**src/rtl/wb_stage.sv**
```systemverilog
// Writeback stage: merges ALU results and buffered, extended load returns into the register file write port.
// Optional WB_FWD_EN adds a held copy of the last register write for read-after-write forwarding.
module wb_stage #(
   parameter int XLEN       = 32,
   parameter int REG_ADDR_W = 5,
   parameter int LQ_DEPTH   = 2
) (
   input  logic                  clk_i,
   input  logic                  reset_i,
   input  logic                  alu_valid_i,
   output logic                  alu_ready_o,
   input  logic [REG_ADDR_W-1:0] alu_rd_addr_i,
   input  logic [XLEN-1:0]       alu_data_i,
   input  logic                  ld_valid_i,
   output logic                  ld_ready_o,
   input  logic [REG_ADDR_W-1:0] ld_rd_addr_i,
   input  logic [2:0]            ld_funct3_i,
   input  logic [1:0]            ld_byte_off_i,
   input  logic [XLEN-1:0]       ld_data_i,
   output logic [REG_ADDR_W-1:0] rd_addr_o,
   output logic                  rd_write_en_o,
   output logic [XLEN-1:0]       rd_data_o,
   output logic                  retire_o,
   output logic                  ld_err_o,
   output logic                  busy_o
`ifdef WB_FWD_EN
   ,
   output logic                  fwd_valid_o,
   output logic [REG_ADDR_W-1:0] fwd_addr_o,
   output logic [XLEN-1:0]       fwd_data_o
`endif
);

   localparam int LQ_AW = (LQ_DEPTH > 1) ? $clog2(LQ_DEPTH) : 1;

   logic [REG_ADDR_W-1:0] lq_rd   [LQ_DEPTH];
   logic [2:0]            lq_f3   [LQ_DEPTH];
   logic [1:0]            lq_off  [LQ_DEPTH];
   logic [XLEN-1:0]       lq_data [LQ_DEPTH];
   logic [LQ_AW-1:0]      wr_ptr, rd_ptr;
   logic [LQ_AW:0]        lq_count;
   logic                  lq_full, lq_empty, armed;
   logic                  push, pop, alu_fire;

   logic [REG_ADDR_W-1:0] head_rd;
   logic [2:0]            head_f3;
   logic [1:0]            head_off;
   logic [XLEN-1:0]       head_data;
   logic [7:0]            ld_byte;
   logic [15:0]           ld_half;
   logic [XLEN-1:0]       ld_ext;
   logic                  ld_illegal;

   logic                  wr_en_d, retire_d, err_d;
   logic [REG_ADDR_W-1:0] wr_addr_d;
   logic [XLEN-1:0]       wr_data_d;

   // Handshake: a transfer happens on a rising clk_i edge where valid and ready are both 1;
   // ready depends only on registered state, and sources hold their payload while valid && !ready.
   // armed stays low for the first edge after reset release so nothing is accepted or written there.
   assign lq_full     = (lq_count == (LQ_AW+1)'(LQ_DEPTH));
   assign lq_empty    = (lq_count == '0);
   assign alu_ready_o = armed && !lq_full;
   assign ld_ready_o  = armed && !lq_full;
   assign busy_o      = !lq_empty;
   assign alu_fire    = alu_valid_i && alu_ready_o;
   assign push        = ld_valid_i && ld_ready_o;
   assign pop         = armed && (lq_full || (!alu_valid_i && !lq_empty));

   assign head_rd   = lq_rd[rd_ptr];
   assign head_f3   = lq_f3[rd_ptr];
   assign head_off  = lq_off[rd_ptr];
   assign head_data = lq_data[rd_ptr];
   assign ld_byte   = head_data[{head_off, 3'b000} +: 8];
   assign ld_half   = head_off[1] ? head_data[31:16] : head_data[15:0];

   always_comb begin
      ld_ext     = '0;
      ld_illegal = 1'b0;
      case (head_f3)
         3'b000:  ld_ext = {{(XLEN-8){ld_byte[7]}}, ld_byte};
         3'b100:  ld_ext = XLEN'(ld_byte);
         3'b001:  ld_ext = {{(XLEN-16){ld_half[15]}}, ld_half};
         3'b101:  ld_ext = XLEN'(ld_half);
         3'b010:  ld_ext = head_data;
         default: ld_illegal = 1'b1;
      endcase
   end

   // ALU wins unless the load queue is full; x0 destinations retire without a write.
   always_comb begin
      wr_en_d   = 1'b0;
      retire_d  = 1'b0;
      err_d     = 1'b0;
      wr_addr_d = '0;
      wr_data_d = '0;
      if (alu_fire) begin
         retire_d = 1'b1;
         if (alu_rd_addr_i != '0) begin
            wr_en_d   = 1'b1;
            wr_addr_d = alu_rd_addr_i;
            wr_data_d = alu_data_i;
         end
      end else if (pop) begin
         retire_d = 1'b1;
         err_d    = ld_illegal;
         if (head_rd != '0) begin
            wr_en_d   = 1'b1;
            wr_addr_d = head_rd;
            wr_data_d = ld_ext;
         end
      end
   end

   always_ff @(posedge clk_i) begin
      if (push) begin
         lq_rd[wr_ptr]   <= ld_rd_addr_i;
         lq_f3[wr_ptr]   <= ld_funct3_i;
         lq_off[wr_ptr]  <= ld_byte_off_i;
         lq_data[wr_ptr] <= ld_data_i;
      end
   end

   always_ff @(posedge clk_i or posedge reset_i) begin
      if (reset_i) begin
         armed    <= 1'b0;
         wr_ptr   <= '0;
         rd_ptr   <= '0;
         lq_count <= '0;
      end else begin
         armed <= 1'b1;
         if (push) wr_ptr <= wr_ptr + LQ_AW'(1);
         if (pop)  rd_ptr <= rd_ptr + LQ_AW'(1);
         case ({push, pop})
            2'b10:   lq_count <= lq_count + (LQ_AW+1)'(1);
            2'b01:   lq_count <= lq_count - (LQ_AW+1)'(1);
            default: lq_count <= lq_count;
         endcase
      end
   end

   always_ff @(posedge clk_i or posedge reset_i) begin
      if (reset_i) begin
         rd_write_en_o <= 1'b0;
         retire_o      <= 1'b0;
         ld_err_o      <= 1'b0;
         rd_addr_o     <= '0;
         rd_data_o     <= '0;
      end else begin
         rd_write_en_o <= wr_en_d;
         retire_o      <= retire_d;
         ld_err_o      <= err_d;
         rd_addr_o     <= wr_addr_d;
         rd_data_o     <= wr_data_d;
      end
   end

`ifdef WB_FWD_EN
   always_ff @(posedge clk_i or posedge reset_i) begin
      if (reset_i) begin
         fwd_valid_o <= 1'b0;
         fwd_addr_o  <= '0;
         fwd_data_o  <= '0;
      end else if (wr_en_d) begin
         fwd_valid_o <= 1'b1;
         fwd_addr_o  <= wr_addr_d;
         fwd_data_o  <= wr_data_d;
      end
   end
`endif

endmodule

```
**config.mk**
```make
export PLATFORM = asap7
export DESIGN_NAME = wb_stage
export DESIGN_NICKNAME = d
export VERILOG_FILES = /design/src/rtl/wb_stage.sv
export SDC_FILE = /design/constraint.sdc
export NUM_CORES = 1
export LEC_CHECK = 0
export BUFFER_PORTS_ARGS = -buffer_cell BUFx2_ASAP7_75t_R
export CAP_MARGIN = 25
export CORE_MARGIN = 1
export CORE_UTILIZATION = 50
export CORNER = BC
export CTS_CLUSTER_DIAMETER = 15
export DETAILED_ROUTE_END_ITERATION = 10
export GPL_TIMING_DRIVEN = 0
export PLACE_DENSITY = 0.8
export SYNTH_ARGS = -nofsm -noshare
export SYNTH_HDL_FRONTEND = slang
export SYNTH_SLANG_ARGS = --single-unit
```
**constraint.sdc**
```tcl
# times in ps, capacitances in fF
create_clock -name clk_i -period 250 [get_ports clk_i]
set_clock_uncertainty 5 [all_clocks]
set_input_delay 50 -clock clk_i [delete_from_list [all_inputs] [get_ports clk_i]]
set_output_delay 50 -clock clk_i [all_outputs]
set_load 2 [all_outputs]
```
# Yosys cells after proc, flatten, opt, wreduce, memory -nomap -nowiden
# Memory sizes are Yosys's and may differ from the RTL's.
# Cells that the tools add are included.
word_totals:
  inputBits: 83
  regBits: 45
  word_cells: 62
  ram_bits: 84
  n_memories: 4
  output_inout_bits: 43
mem_list:
  columns: ["memory", "words", "width", "read_ports", "rd_clocked_by_memory_dff", "wr", "line", "source"]
  rows:
  - ["lq_data", 2, 32, 1, 0, 1, "39", "logic [XLEN-1:0] lq_data [LQ_DEPTH];"]
  - ["lq_rd", 2, 5, 1, 0, 1, "36", "logic [REG_ADDR_W-1:0] lq_rd [LQ_DEPTH];"]
  - ["lq_f3", 2, 3, 1, 0, 1, "37", "logic [2:0] lq_f3 [LQ_DEPTH];"]
  - ["lq_off", 2, 2, 1, 0, 1, "38", "logic [1:0] lq_off [LQ_DEPTH];"]
op_classes:
  eq_ne: 7
  n_addsub: 4
  n_reduce_logical: 15
  n_mux: 22
  n_shift: 1
ops:
  columns: ["operator", "count"]
  rows:
  - ["one-hot mux 32 bit (5 select lines)", 1]
  - ["two-way mux 32 bit", 4]
  - ["variable part select 32 x 6 -> 8 bit", 1]
  - ["two-way mux 5 bit", 4]
  - ["two-way mux 16 bit", 1]
  - ["two-way mux 1 bit", 11]
  - ["nonzero test 5 bit", 2]
  - ["equality test 3 bit, second input constant", 2]
  - ["logical AND 1 bit", 5]
  - ["OR reduction 5 bit", 1]
  - ["equality test 2 bit, second input constant", 2]
  - ["one-hot mux 2 bit (2 select lines)", 1]
  - ["equality test 3 x 1 -> 1 bit, second input constant", 1]
  - ["equality test 3 x 2 -> 1 bit, second input constant", 1]
  - ["logical NOT 1 bit", 3]
  - ["logical NOT 3 bit", 1]
  - ["adder 1 bit, second input constant", 2]
  - ["adder 2 x 1 -> 2 bit, second input constant", 1]
  - ["equality test 2 x 1 -> 1 bit, second input constant", 1]
  - ["logical NOT 2 bit", 1]
  - ["nonzero test 2 bit", 1]
  - ["subtractor 2 x 1 -> 2 bit, second input constant", 1]
  - ["logical OR 1 bit", 1]

# Depth between registers and ports, before layout
# Gate-level depths: netlist of the first run.
depth:
  word_depth: 7
  depth_mapped: 10
  mapped_depth_nobuf: 7

# Worst setup path after synthesis of the first run
# OpenSTA, ideal clock, no wires.
synth_timing:
  path_kind: "register to register"
  startpoint: "register rd_ptr"
  endpoint: "register rd_data_o[4]"
  path_slack_ps: 16.6
  setup_time_ps: 5.3
  period_less_slack_ps: 233.4
  t_required_ps: 239.7
  arrival_time_ps: 223.2
  n_path_buf: 2
  path_stages_with_launch: 10
  path_cell_list: "DFFASRHQNx1 BUFx6f AND2x2 AO21x1 OA211x2 AOI21x1 BUFx6f NOR2x1 AO221x1 AO22x2"
synth_via:
  elab_chain_cells: 6
  word_cells_on_any_way: 16
  classes_between: "eq/ne (4); shift (1); mux (5); reduce/logical (2); memory (4)"
synth_rtl:
  columns: ["element", "line", "source"]
  rows:
  - ["start: declaration", "40", "logic [LQ_AW-1:0] wr_ptr, rd_ptr;"]
  - ["start signal: assignment", "133", "if (pop) rd_ptr <= rd_ptr + LQ_AW'(1);"]
  - ["memory read (2 x 32 bit), or another cell as far along", null, null]
  - ["variable part select 32 x 6 -> 8 bit, or another cell as far along", "74", "assign ld_byte = head_data[{head_off, 3'b000} +: 8];"]
  - ["one-hot mux 32 bit (5 select lines)", "80", "case (head_f3)"]
  - ["two-way mux 32 bit (*)", "107", "if (head_rd != '0) begin"]
  - ["two-way mux 32 bit (*)", "104", "end else if (pop) begin"]
  - ["two-way mux 32 bit (*)", "97", "if (alu_fire) begin"]
  - ["net wr_data_d[4]", "56", "logic [XLEN-1:0] wr_data_d;"]
  - ["end signal: assignment", "154", "rd_data_o <= wr_data_d;"]
  - ["end: declaration", "22", "output logic [XLEN-1:0] rd_data_o,"]
# The timed path passes the listed nets; every way through them passes the cells marked *.
# A chain may end at the register's enable or synchronous reset.

# Worst setup path after layout of the first run
layout_timing:
  startpoint: "register rd_ptr"
  endpoint: "register rd_data_o[26]"
# The elaborated chain is that of the path after synthesis.

==> Flow_metrics.wiki, run 1 <==
{| class="wikitable"
! Metric !! Value
|-
| Initial core utilization || 51.1%
|-
| Total count of max-transition violations in the final report || 0
|-
| Commonest cells after routing, fill and taps aside || BUFx2_ASAP7_75t_R, AO21x1_ASAP7_75t_R, NOR2x1_ASAP7_75t_R
|-
| Drt total wl || 1970 um
|-
| Post-synthesis sequential element count || 129
|-
| # port buffers || 124
|-
| Failing checks || negative setup slack
|-
| Share of post-route cells with drive strength above 1 || 40.7%
|-
| DRT Pass-1 Iters || 4
|-
| Total negative slack for setup checks || -10.5 ps
|-
| DRT antenna net count || 0
|-
| Total via count after detailed routing || 6,769
|-
| Instance count of the mapped netlist || 626
|-
| TritonCTS clock tree || done
|-
| Most frequent standard cell in the layout excluding fill and tap cells || BUFx2_ASAP7_75t_R
|-
| Final number of hold-violating endpoints || 0
|-
| Library cells used by synthesis || 36
|-
| Main flop type after synthesis || DFFHQNx1_ASAP7_75t_R
|-
| Crit path launch type || flop
|-
| Clock Latency Late Sink || 62 ps
|-
| Leakage power || 62.9 nW
|-
| Number of synthesis warnings || 1
|-
| Type of element capturing the critical path || flop
|-
| Cell taking the most area after synthesis || DFFHQNx1_ASAP7_75t_R
|-
| Largest net degree at the start of global routing || 25
|-
| Die X-Extent || 15.2 um
|-
| Number of global-route vias before repair || 6,434
|-
| R2R cell count || 10
|-
| DRC errors left || 0
|-
| Worst slack, placed || -2.84 ps
|-
| Clock period minus final worst setup slack || 253 ps
|-
| Max Clk Rate || 3960 MHz
|-
| Least setup slack across all paths after layout || -2.59 ps
|-
| Weighted congestion at the end of routability-driven global placement || 0.585
|-
| Critical path buffers and inverters || 4
|-
| Result of the run || finished with violations
|-
| Setup violation total in the final timing report || 9
|-
| Share of synthesized flip-flops with an asynchronous set or reset || 34.9%
|-
| Post-route cell area || 114 um2
|-
| CP max-delay cell || DFFASRHQNx1_ASAP7_75t_R
|-
| Vertical die dimension || 15.2 um
|-
| Root buffer cell || BUFx4_ASAP7_75t_R
|-
| Row count || 48
|-
| Fraction of the core area covered by cells at the end of the flow || 67.1%
|-
| Hold_ws || 3.35 ps
|-
| Clock sink count || 129
|-
| Power Dens Cells || 43,500 nW/um2
|-
| Die area || 230 um2
|-
| Number of logic stages on the critical path including buffering || 10
|-
| Clock edge transition at the registers on the reported setup and hold paths || 11 ps
|-
| Fraction of synthesized cell area taken by the top area cell type || 28.2%
|-
| CTS buffer count || 17
|-
| Post-synth design cell area || 86.9 um2
|-
| Global-route wire length before repair || 3050 um
|-
| IO Pins || 126
|-
| Data arrival time at the worst-slack endpoint || 303 ps
|-
| Final net count || 986
|-
| Relative slew slack || 76.0%
|-
| Mean instance size in the synthesized netlist || 0.139 um2
|-
| Setup repair after global routing missed its margin || yes
|-
| Cell depth of the worst hold path || 2
|-
| Fin crit share || 101%
|-
| Area growth, synth to finish || 31.3%
|-
| Register area share after synthesis || 47.8%
|-
| Drt initial violations || 208
|-
| Hold/Removal Path Class || primary input to flop
|-
| Critical path type || flop to flop
|-
| Required time of the worst setup path || 300 ps
|-
| Buffer depth of the longest clock path || 2
|-
| Wire length per cell || 1.95 um
|-
| Peak fanout along the critical path || 10
|-
| Least-Margin Pin Slew || 76.7 ps
|-
| Total global-route track usage || 10.5%
|-
| Max IR drop VDD || 9.97 mV
|-
| Stage delay of the slowest cell on the critical path || 42 ps
|-
| Floorplan core area || 170 um2
|-
| Area after detailed placement || 101 um2
|-
| Half-perimeter wire length of the detailed placement result || 1480 um
|-
| Vias per cell || 6.70
|-
| Top post-synthesis cells by area || DFFHQNx1_ASAP7_75t_R, DFFASRHQNx1_ASAP7_75t_R, AO21x1_ASAP7_75t_R
|-
| Crit path max-delay family || compound AO/OA/AOI/OAI gates
|-
| Aggregate global routing overflow || 0
|-
| Top cell by count, worst path || BUFx6f_ASAP7_75t_R
|-
| Cell-by-cell listing of the critical path || BUFx6f > INVx4 > BUFx6f > AOI21x1 > AND2x2 > AO21x2 > OA211x2 > OA21x2 > BUFx6f > AO221x1
|-
| Max-capacitance violation count || 0
|-
| H-tree depth || 4
|-
| Antenna cells || 0
|-
| Fill cell instance count of the final layout || 814
|}
report_power, final:
part / leakage (nW) / switching (mW) / total, mW / internal [mW]
Sequential: 17.9 / 0.237 / 1.60 / 1.36
Clock: 6.00 / 0.320 / 1.01 / 0.687
Combinational: 39.0 / 1.17 / 2.36 / 1.19
area by class of cell:
type                            instances  area [um2]  area share, %
Buffer                                 41        3.47           3.04
Clock buffer                           27        6.01           5.27
Clock inverter                          4       0.292          0.256
Inverter                               57        2.57           2.25
Multi-Input combinational cell        398        39.4           34.5
Sequential cell                       129        41.6           36.4
Tap cell                               96        2.80           2.45
Tie cell                               46        2.01           1.76
Timing Repair Buffer                  213        16.0           14.0
logic make-up (layout without fill, tap and decap cells):
logic type / after synthesis / in the layout / synth area share, %
simple gates: 186 / 186 / 19.2
other cells: 1 / 46 / 0.0504
compound gates: 210 / 210 / 25.8
flops: 129 / 129 / 47.8
buf+inv: 98 / 342 / 6.75
xor+xnor: 2 / 2 / 0.369
flip-flops by register name, summed over array words and instances, names as in the netlist:
register       cells
rd_ptr             1
wr_ptr             1
lq_off             4
lq_data           64
lq_f3              6
armed              1
rd_addr_o          5
rd_data_o         32
lq_rd             10
rd_write_en_o      1
retire_o           1
lq_count           2
ld_err_o           1
what timing repair did:
| action | CTS | global route |
|---|---|---|
| endpoints found under the hold margin | 127 | 5 |
| endpoints found under the setup margin | 17 | 15 |
| gates resized for setup | 6 | 2 |
| hold buffers | 75 | 5 |
| pin swaps | 2 | 3 |
| setup buffers | 3 | 4 |
layer usage:
layer / vias up / track usage [%] / routed length (um)
M6: 0 / 0 / 0
M4: 93 / 2.98 / 234
M1: 2629 / - / -
M7: - / 0 / 0
M3: 500 / 21.5 / 974
M2: 3547 / 23.0 / 677
M5: 0 / 4.00 / 84
synthesized netlist by cell type (3+ instances only):
| cell | number |
|---|---|
| AO21x1_ASAP7_75t_R | 114 |
| OR2x2_ASAP7_75t_R | 7 |
| DFFASRHQNx1_ASAP7_75t_R | 45 |
| BUFx2_ASAP7_75t_R | 33 |
| OA211x2_ASAP7_75t_R | 17 |
| BUFx6f_ASAP7_75t_R | 3 |
| OAI22x1_ASAP7_75t_R | 7 |
| AO221x1_ASAP7_75t_R | 32 |
| AND2x2_ASAP7_75t_R | 45 |
| AOI21x1_ASAP7_75t_R | 17 |
| AO32x1_ASAP7_75t_R | 5 |
| OA21x2_ASAP7_75t_R | 4 |
| BUFx3_ASAP7_75t_R | 4 |
| AND3x1_ASAP7_75t_R | 3 |
| DFFHQNx1_ASAP7_75t_R | 84 |
| NAND2x1_ASAP7_75t_R | 18 |
| AO22x1_ASAP7_75t_R | 6 |
| INVx1_ASAP7_75t_R | 55 |
| AO22x2_ASAP7_75t_R | 3 |
| NOR2x1_ASAP7_75t_R | 103 |
path summary, 6_finish.rpt:
| check | to | from | slack [ps] |
|---|---|---|---|
| setup / recovery | rd_data_o[26] | rd_ptr | -3 |
| hold / removal | retire_o | alu_valid_i | 3 |
| setup reg to reg | rd_data_o[26] | rd_ptr | -3 |
| hold reg to reg | rd_addr_o[0] | lq_rd[1][0] | 43 |
| max in group asynchronous | rd_data_o[26] | reset_i | 155 |
| min in group asynchronous | retire_o | reset_i | 10 |
stage by stage:
step	cells	total power, mW
after detailed placement	893	3.89
after floorplan	671	3.50
after global placement	891	3.85
after global routing	1011	5.10
after CTS	1002	4.93
final	1011	4.96
Note: power is estimated with default switching activity, not from simulation.
==> inputs of run 2 (changes only) <==
--- a/config.mk
+++ b/config.mk
@@ -14,6 +14,7 @@
 export DETAILED_ROUTE_END_ITERATION = 10
 export GPL_TIMING_DRIVEN = 0
 export PLACE_DENSITY = 0.8
+export SLEW_MARGIN = 15
 export SYNTH_ARGS = -nofsm -noshare
 export SYNTH_HDL_FRONTEND = slang
 export SYNTH_SLANG_ARGS = --single-unit
==> constraint.sdc (replaced) <==
# times in ps, capacitances in fF
create_clock -name clk_i -period 250 [get_ports clk_i]
set_clock_uncertainty 5 [all_clocks]
set_input_delay 25 -clock clk_i [delete_from_list [all_inputs] [get_ports clk_i]]
set_output_delay 25 -clock clk_i [all_outputs]
set_load 2 [all_outputs]
==> Flow_metrics.wiki, run 2 (same netlist as run 1, synthesis figures left out) <==
{| class="wikitable"
! Metric !! Value
|-
| Result of the run || finished with violations
|-
| Failing checks || negative setup slack
|-
| IO Pins || 126 (unchanged)
|-
| Relative slew slack || 77.7% (+1.7 points)
|-
| DRT antenna net count || 0 (unchanged)
|-
| Total via count after detailed routing || 7,960 (+18%)
|-
| R2R cell count || 9 (-1)
|-
| Clock Latency Late Sink || 63 ps (about the same)
|-
| Clock edge transition at the registers on the reported setup and hold paths || 10 ps (about the same)
|-
| Top Registers || lq_data (64), rd_data_o (32), lq_rd (10)
|-
| Half-perimeter wire length of the detailed placement result || 1470 um (-0.23%)
|-
| Fin crit share || 101% (about the same)
|-
| Vias per cell || 6.56 (-2.1%)
|-
| Power Total || 5.07 mW (+2.3%)
|-
| Crit path max-delay family || compound AO/OA/AOI/OAI gates
|-
| Required time of the worst setup path || 301 ps (about the same)
|-
| Max IR drop VDD || 10.6 mV (+6.6%)
|-
| Fill cell instance count of the final layout || 690 (-15%)
|-
| Critical path buffers and inverters || 2 (-2)
|-
| H-tree depth || 4 (unchanged)
|-
| Aggregate global routing overflow || 0 (unchanged)
|-
| TritonCTS clock tree || done
|-
| Area growth, synth to finish || 47.1%
|-
| DRC errors left || 0 (unchanged)
|-
| Peak fanout along the critical path || 10 (unchanged)
|-
| Least setup slack across all paths after layout || -2.82 ps (-0.233 ps)
|-
| Flip-flop count of the largest register, all copies and words added || 64 (unchanged)
|-
| Leakage power || 70.7 nW (+12%)
|-
| Final number of hold-violating endpoints || 0 (unchanged)
|-
| Row count || 48 (unchanged)
|-
| Critical path type || flop to flop
|-
| Number of global-route vias before repair || 7,072 (+9.9%)
|-
| Max-capacitance violation count || 0 (unchanged)
|-
| Cell depth of the worst hold path || 4 (+2)
|-
| Most frequent standard cell in the layout excluding fill and tap cells || BUFx2_ASAP7_75t_R
|-
| Commonest cells after routing, fill and taps aside || BUFx2_ASAP7_75t_R, AO21x1_ASAP7_75t_R, NOR2x1_ASAP7_75t_R
|-
| Die area || 230 um2 (unchanged)
|-
| Wire length per cell || 1.97 um (+1.1%)
|-
| DRT Pass-1 Iters || 4 (unchanged)
|-
| Cell-by-cell listing of the critical path || BUFx6f > AND2x4 > AO21x2 > AND2x2 > AO21x2 > OA211x2 > OA21x2 > BUFx6f > AO221x1
|-
| Share of post-route cells with drive strength above 1 || 51.3% (+11 points)
|-
| Type of element capturing the critical path || flop
|-
| Buffer depth of the longest clock path || 2 (unchanged)
|-
| Initial core utilization || 51.1% (unchanged)
|-
| Weighted congestion at the end of routability-driven global placement || 0.585 (unchanged)
|-
| Final standard cell count with taps included and fillers excluded || 1,214 (+20%)
|-
| Largest net degree at the start of global routing || 21 (-16%)
|-
| Drt initial violations || 185 (-11%)
|-
| Least-Margin Pin Slew || 71.4 ps (-5.29 ps)
|-
| Hold/Removal Path Class || primary input to flop
|-
| Root buffer cell || BUFx4_ASAP7_75t_R
|-
| Placed insts || 893 (unchanged)
|-
| Die X-Extent || 15.2 um (unchanged)
|-
| Antenna cells || 0 (unchanged)
|-
| Stage delay of the slowest cell on the critical path || 42 ps (about the same)
|-
| Clock period minus final worst setup slack || 253 ps (+0.233 ps)
|-
| Power Dens Cells || 39,700 nW/um2 (-8.7%)
|-
| CTS buffer count || 17 (unchanged)
|-
| Drt total wl || 2390 um (+21%)
|-
| Global-route wire length before repair || 3330 um (+9.1%)
|-
| CP max-delay cell || DFFASRHQNx1_ASAP7_75t_R
|-
| Vertical die dimension || 15.2 um (unchanged)
|-
| Floorplan core area || 170 um2 (unchanged)
|-
| # port buffers || 124 (unchanged)
|-
| Largest reg by FF count || lq_data
|-
| Data arrival time at the worst-slack endpoint || 304 ps (about the same)
|-
| Number of logic stages on the critical path including buffering || 9 (-1)
|-
| Final net count || 1,190 (+21%)
|-
| Clock sink count || 129 (unchanged)
|-
| Setup violation total in the final timing report || 9 (unchanged)
|-
| Total global-route track usage || 11.5% (+0.94 points)
|-
| Total negative slack for setup checks || -10.8 ps (-0.304 ps)
|-
| Setup repair after global routing missed its margin || yes
|-
| Crit path launch type || flop
|-
| Max Clk Rate || 3960 MHz (about the same)
|-
| Total count of max-transition violations in the final report || 0 (unchanged)
|}
run 2: area by class of cell:
cell class	count	area (um2)	area share [%]
multi-input cells	398	39.4	30.8
repair buffers	417	30.8	24.1
well taps	96	2.80	2.19
clock buffers	27	4.84	3.79
inverters	57	2.57	2.01
flip-flops and latches	129	41.6	32.5
plain buffers	41	3.59	2.81
clock inverters	3	0.219	0.171
tie cells	46	2.01	1.57
run 2: worst register-to-register path, delay by kind of cell, from the launching register on:
kind            cells  stage delay, ps
buf+inv             2              39
simple gates        2              39
compound gates      5             122
flops               1              42
run 2: stage by stage:
stage	cell area (um2)	utilization (%)	hold slack (ps)	worst slack (ps)
floorplan	88.8	-	22.0	16.6
global placement	101	59.2	35.3	-0.608
detailed placement	101	59.4	35.8	-2.92
CTS	120	70.5	-26.5	-0.150
global route	128	75.1	1.60	-7.93
finish	128	75.1	3.08	-2.82
run 2: final timing paths:
| path | startpoint | to | slack [ps] |
|---|---|---|---|
| setup / recovery | rd_ptr | rd_data_o[24] | -3 |
| hold / removal | alu_valid_i | retire_o | 3 |
| setup reg to reg | rd_ptr | rd_data_o[24] | -3 |
| hold reg to reg | lq_data[0][11] | lq_data[0][11] | 44 |
| max in group asynchronous | reset_i | rd_data_o[30] | 185 |
| min in group asynchronous | reset_i | rd_data_o[7] | 8 |
run 2: timing repair:
action | in CTS | in global routing
endpoints found under the setup margin | 16 | 26
hold buffers | 186 | 99
endpoints found under the hold margin | 136 | 56
gates resized for setup | 5 | 9
pin swaps | 1 | 4
setup buffers | 2 | 4
run 2: metal layers:
| layer | wire length [um] | GRT usage (%) | up-vias |
|---|---|---|---|
| M1 | - | - | 3036 |
| M2 | 764 | 24.4 | 4205 |
| M3 | 1270 | 24.3 | 613 |
| M4 | 268 | 3.43 | 106 |
| M5 | 89 | 3.55 | 0 |
| M6 | 0 | 0 | 0 |
| M7 | 0 | 0 | - |
run 2: power breakdown:
group          internal (mW)  switching (mW)  total (mW)
combinational           1.37            1.26        2.63
clock                  0.527           0.311       0.838
sequential              1.36           0.245        1.60
total                   3.25            1.82        5.07
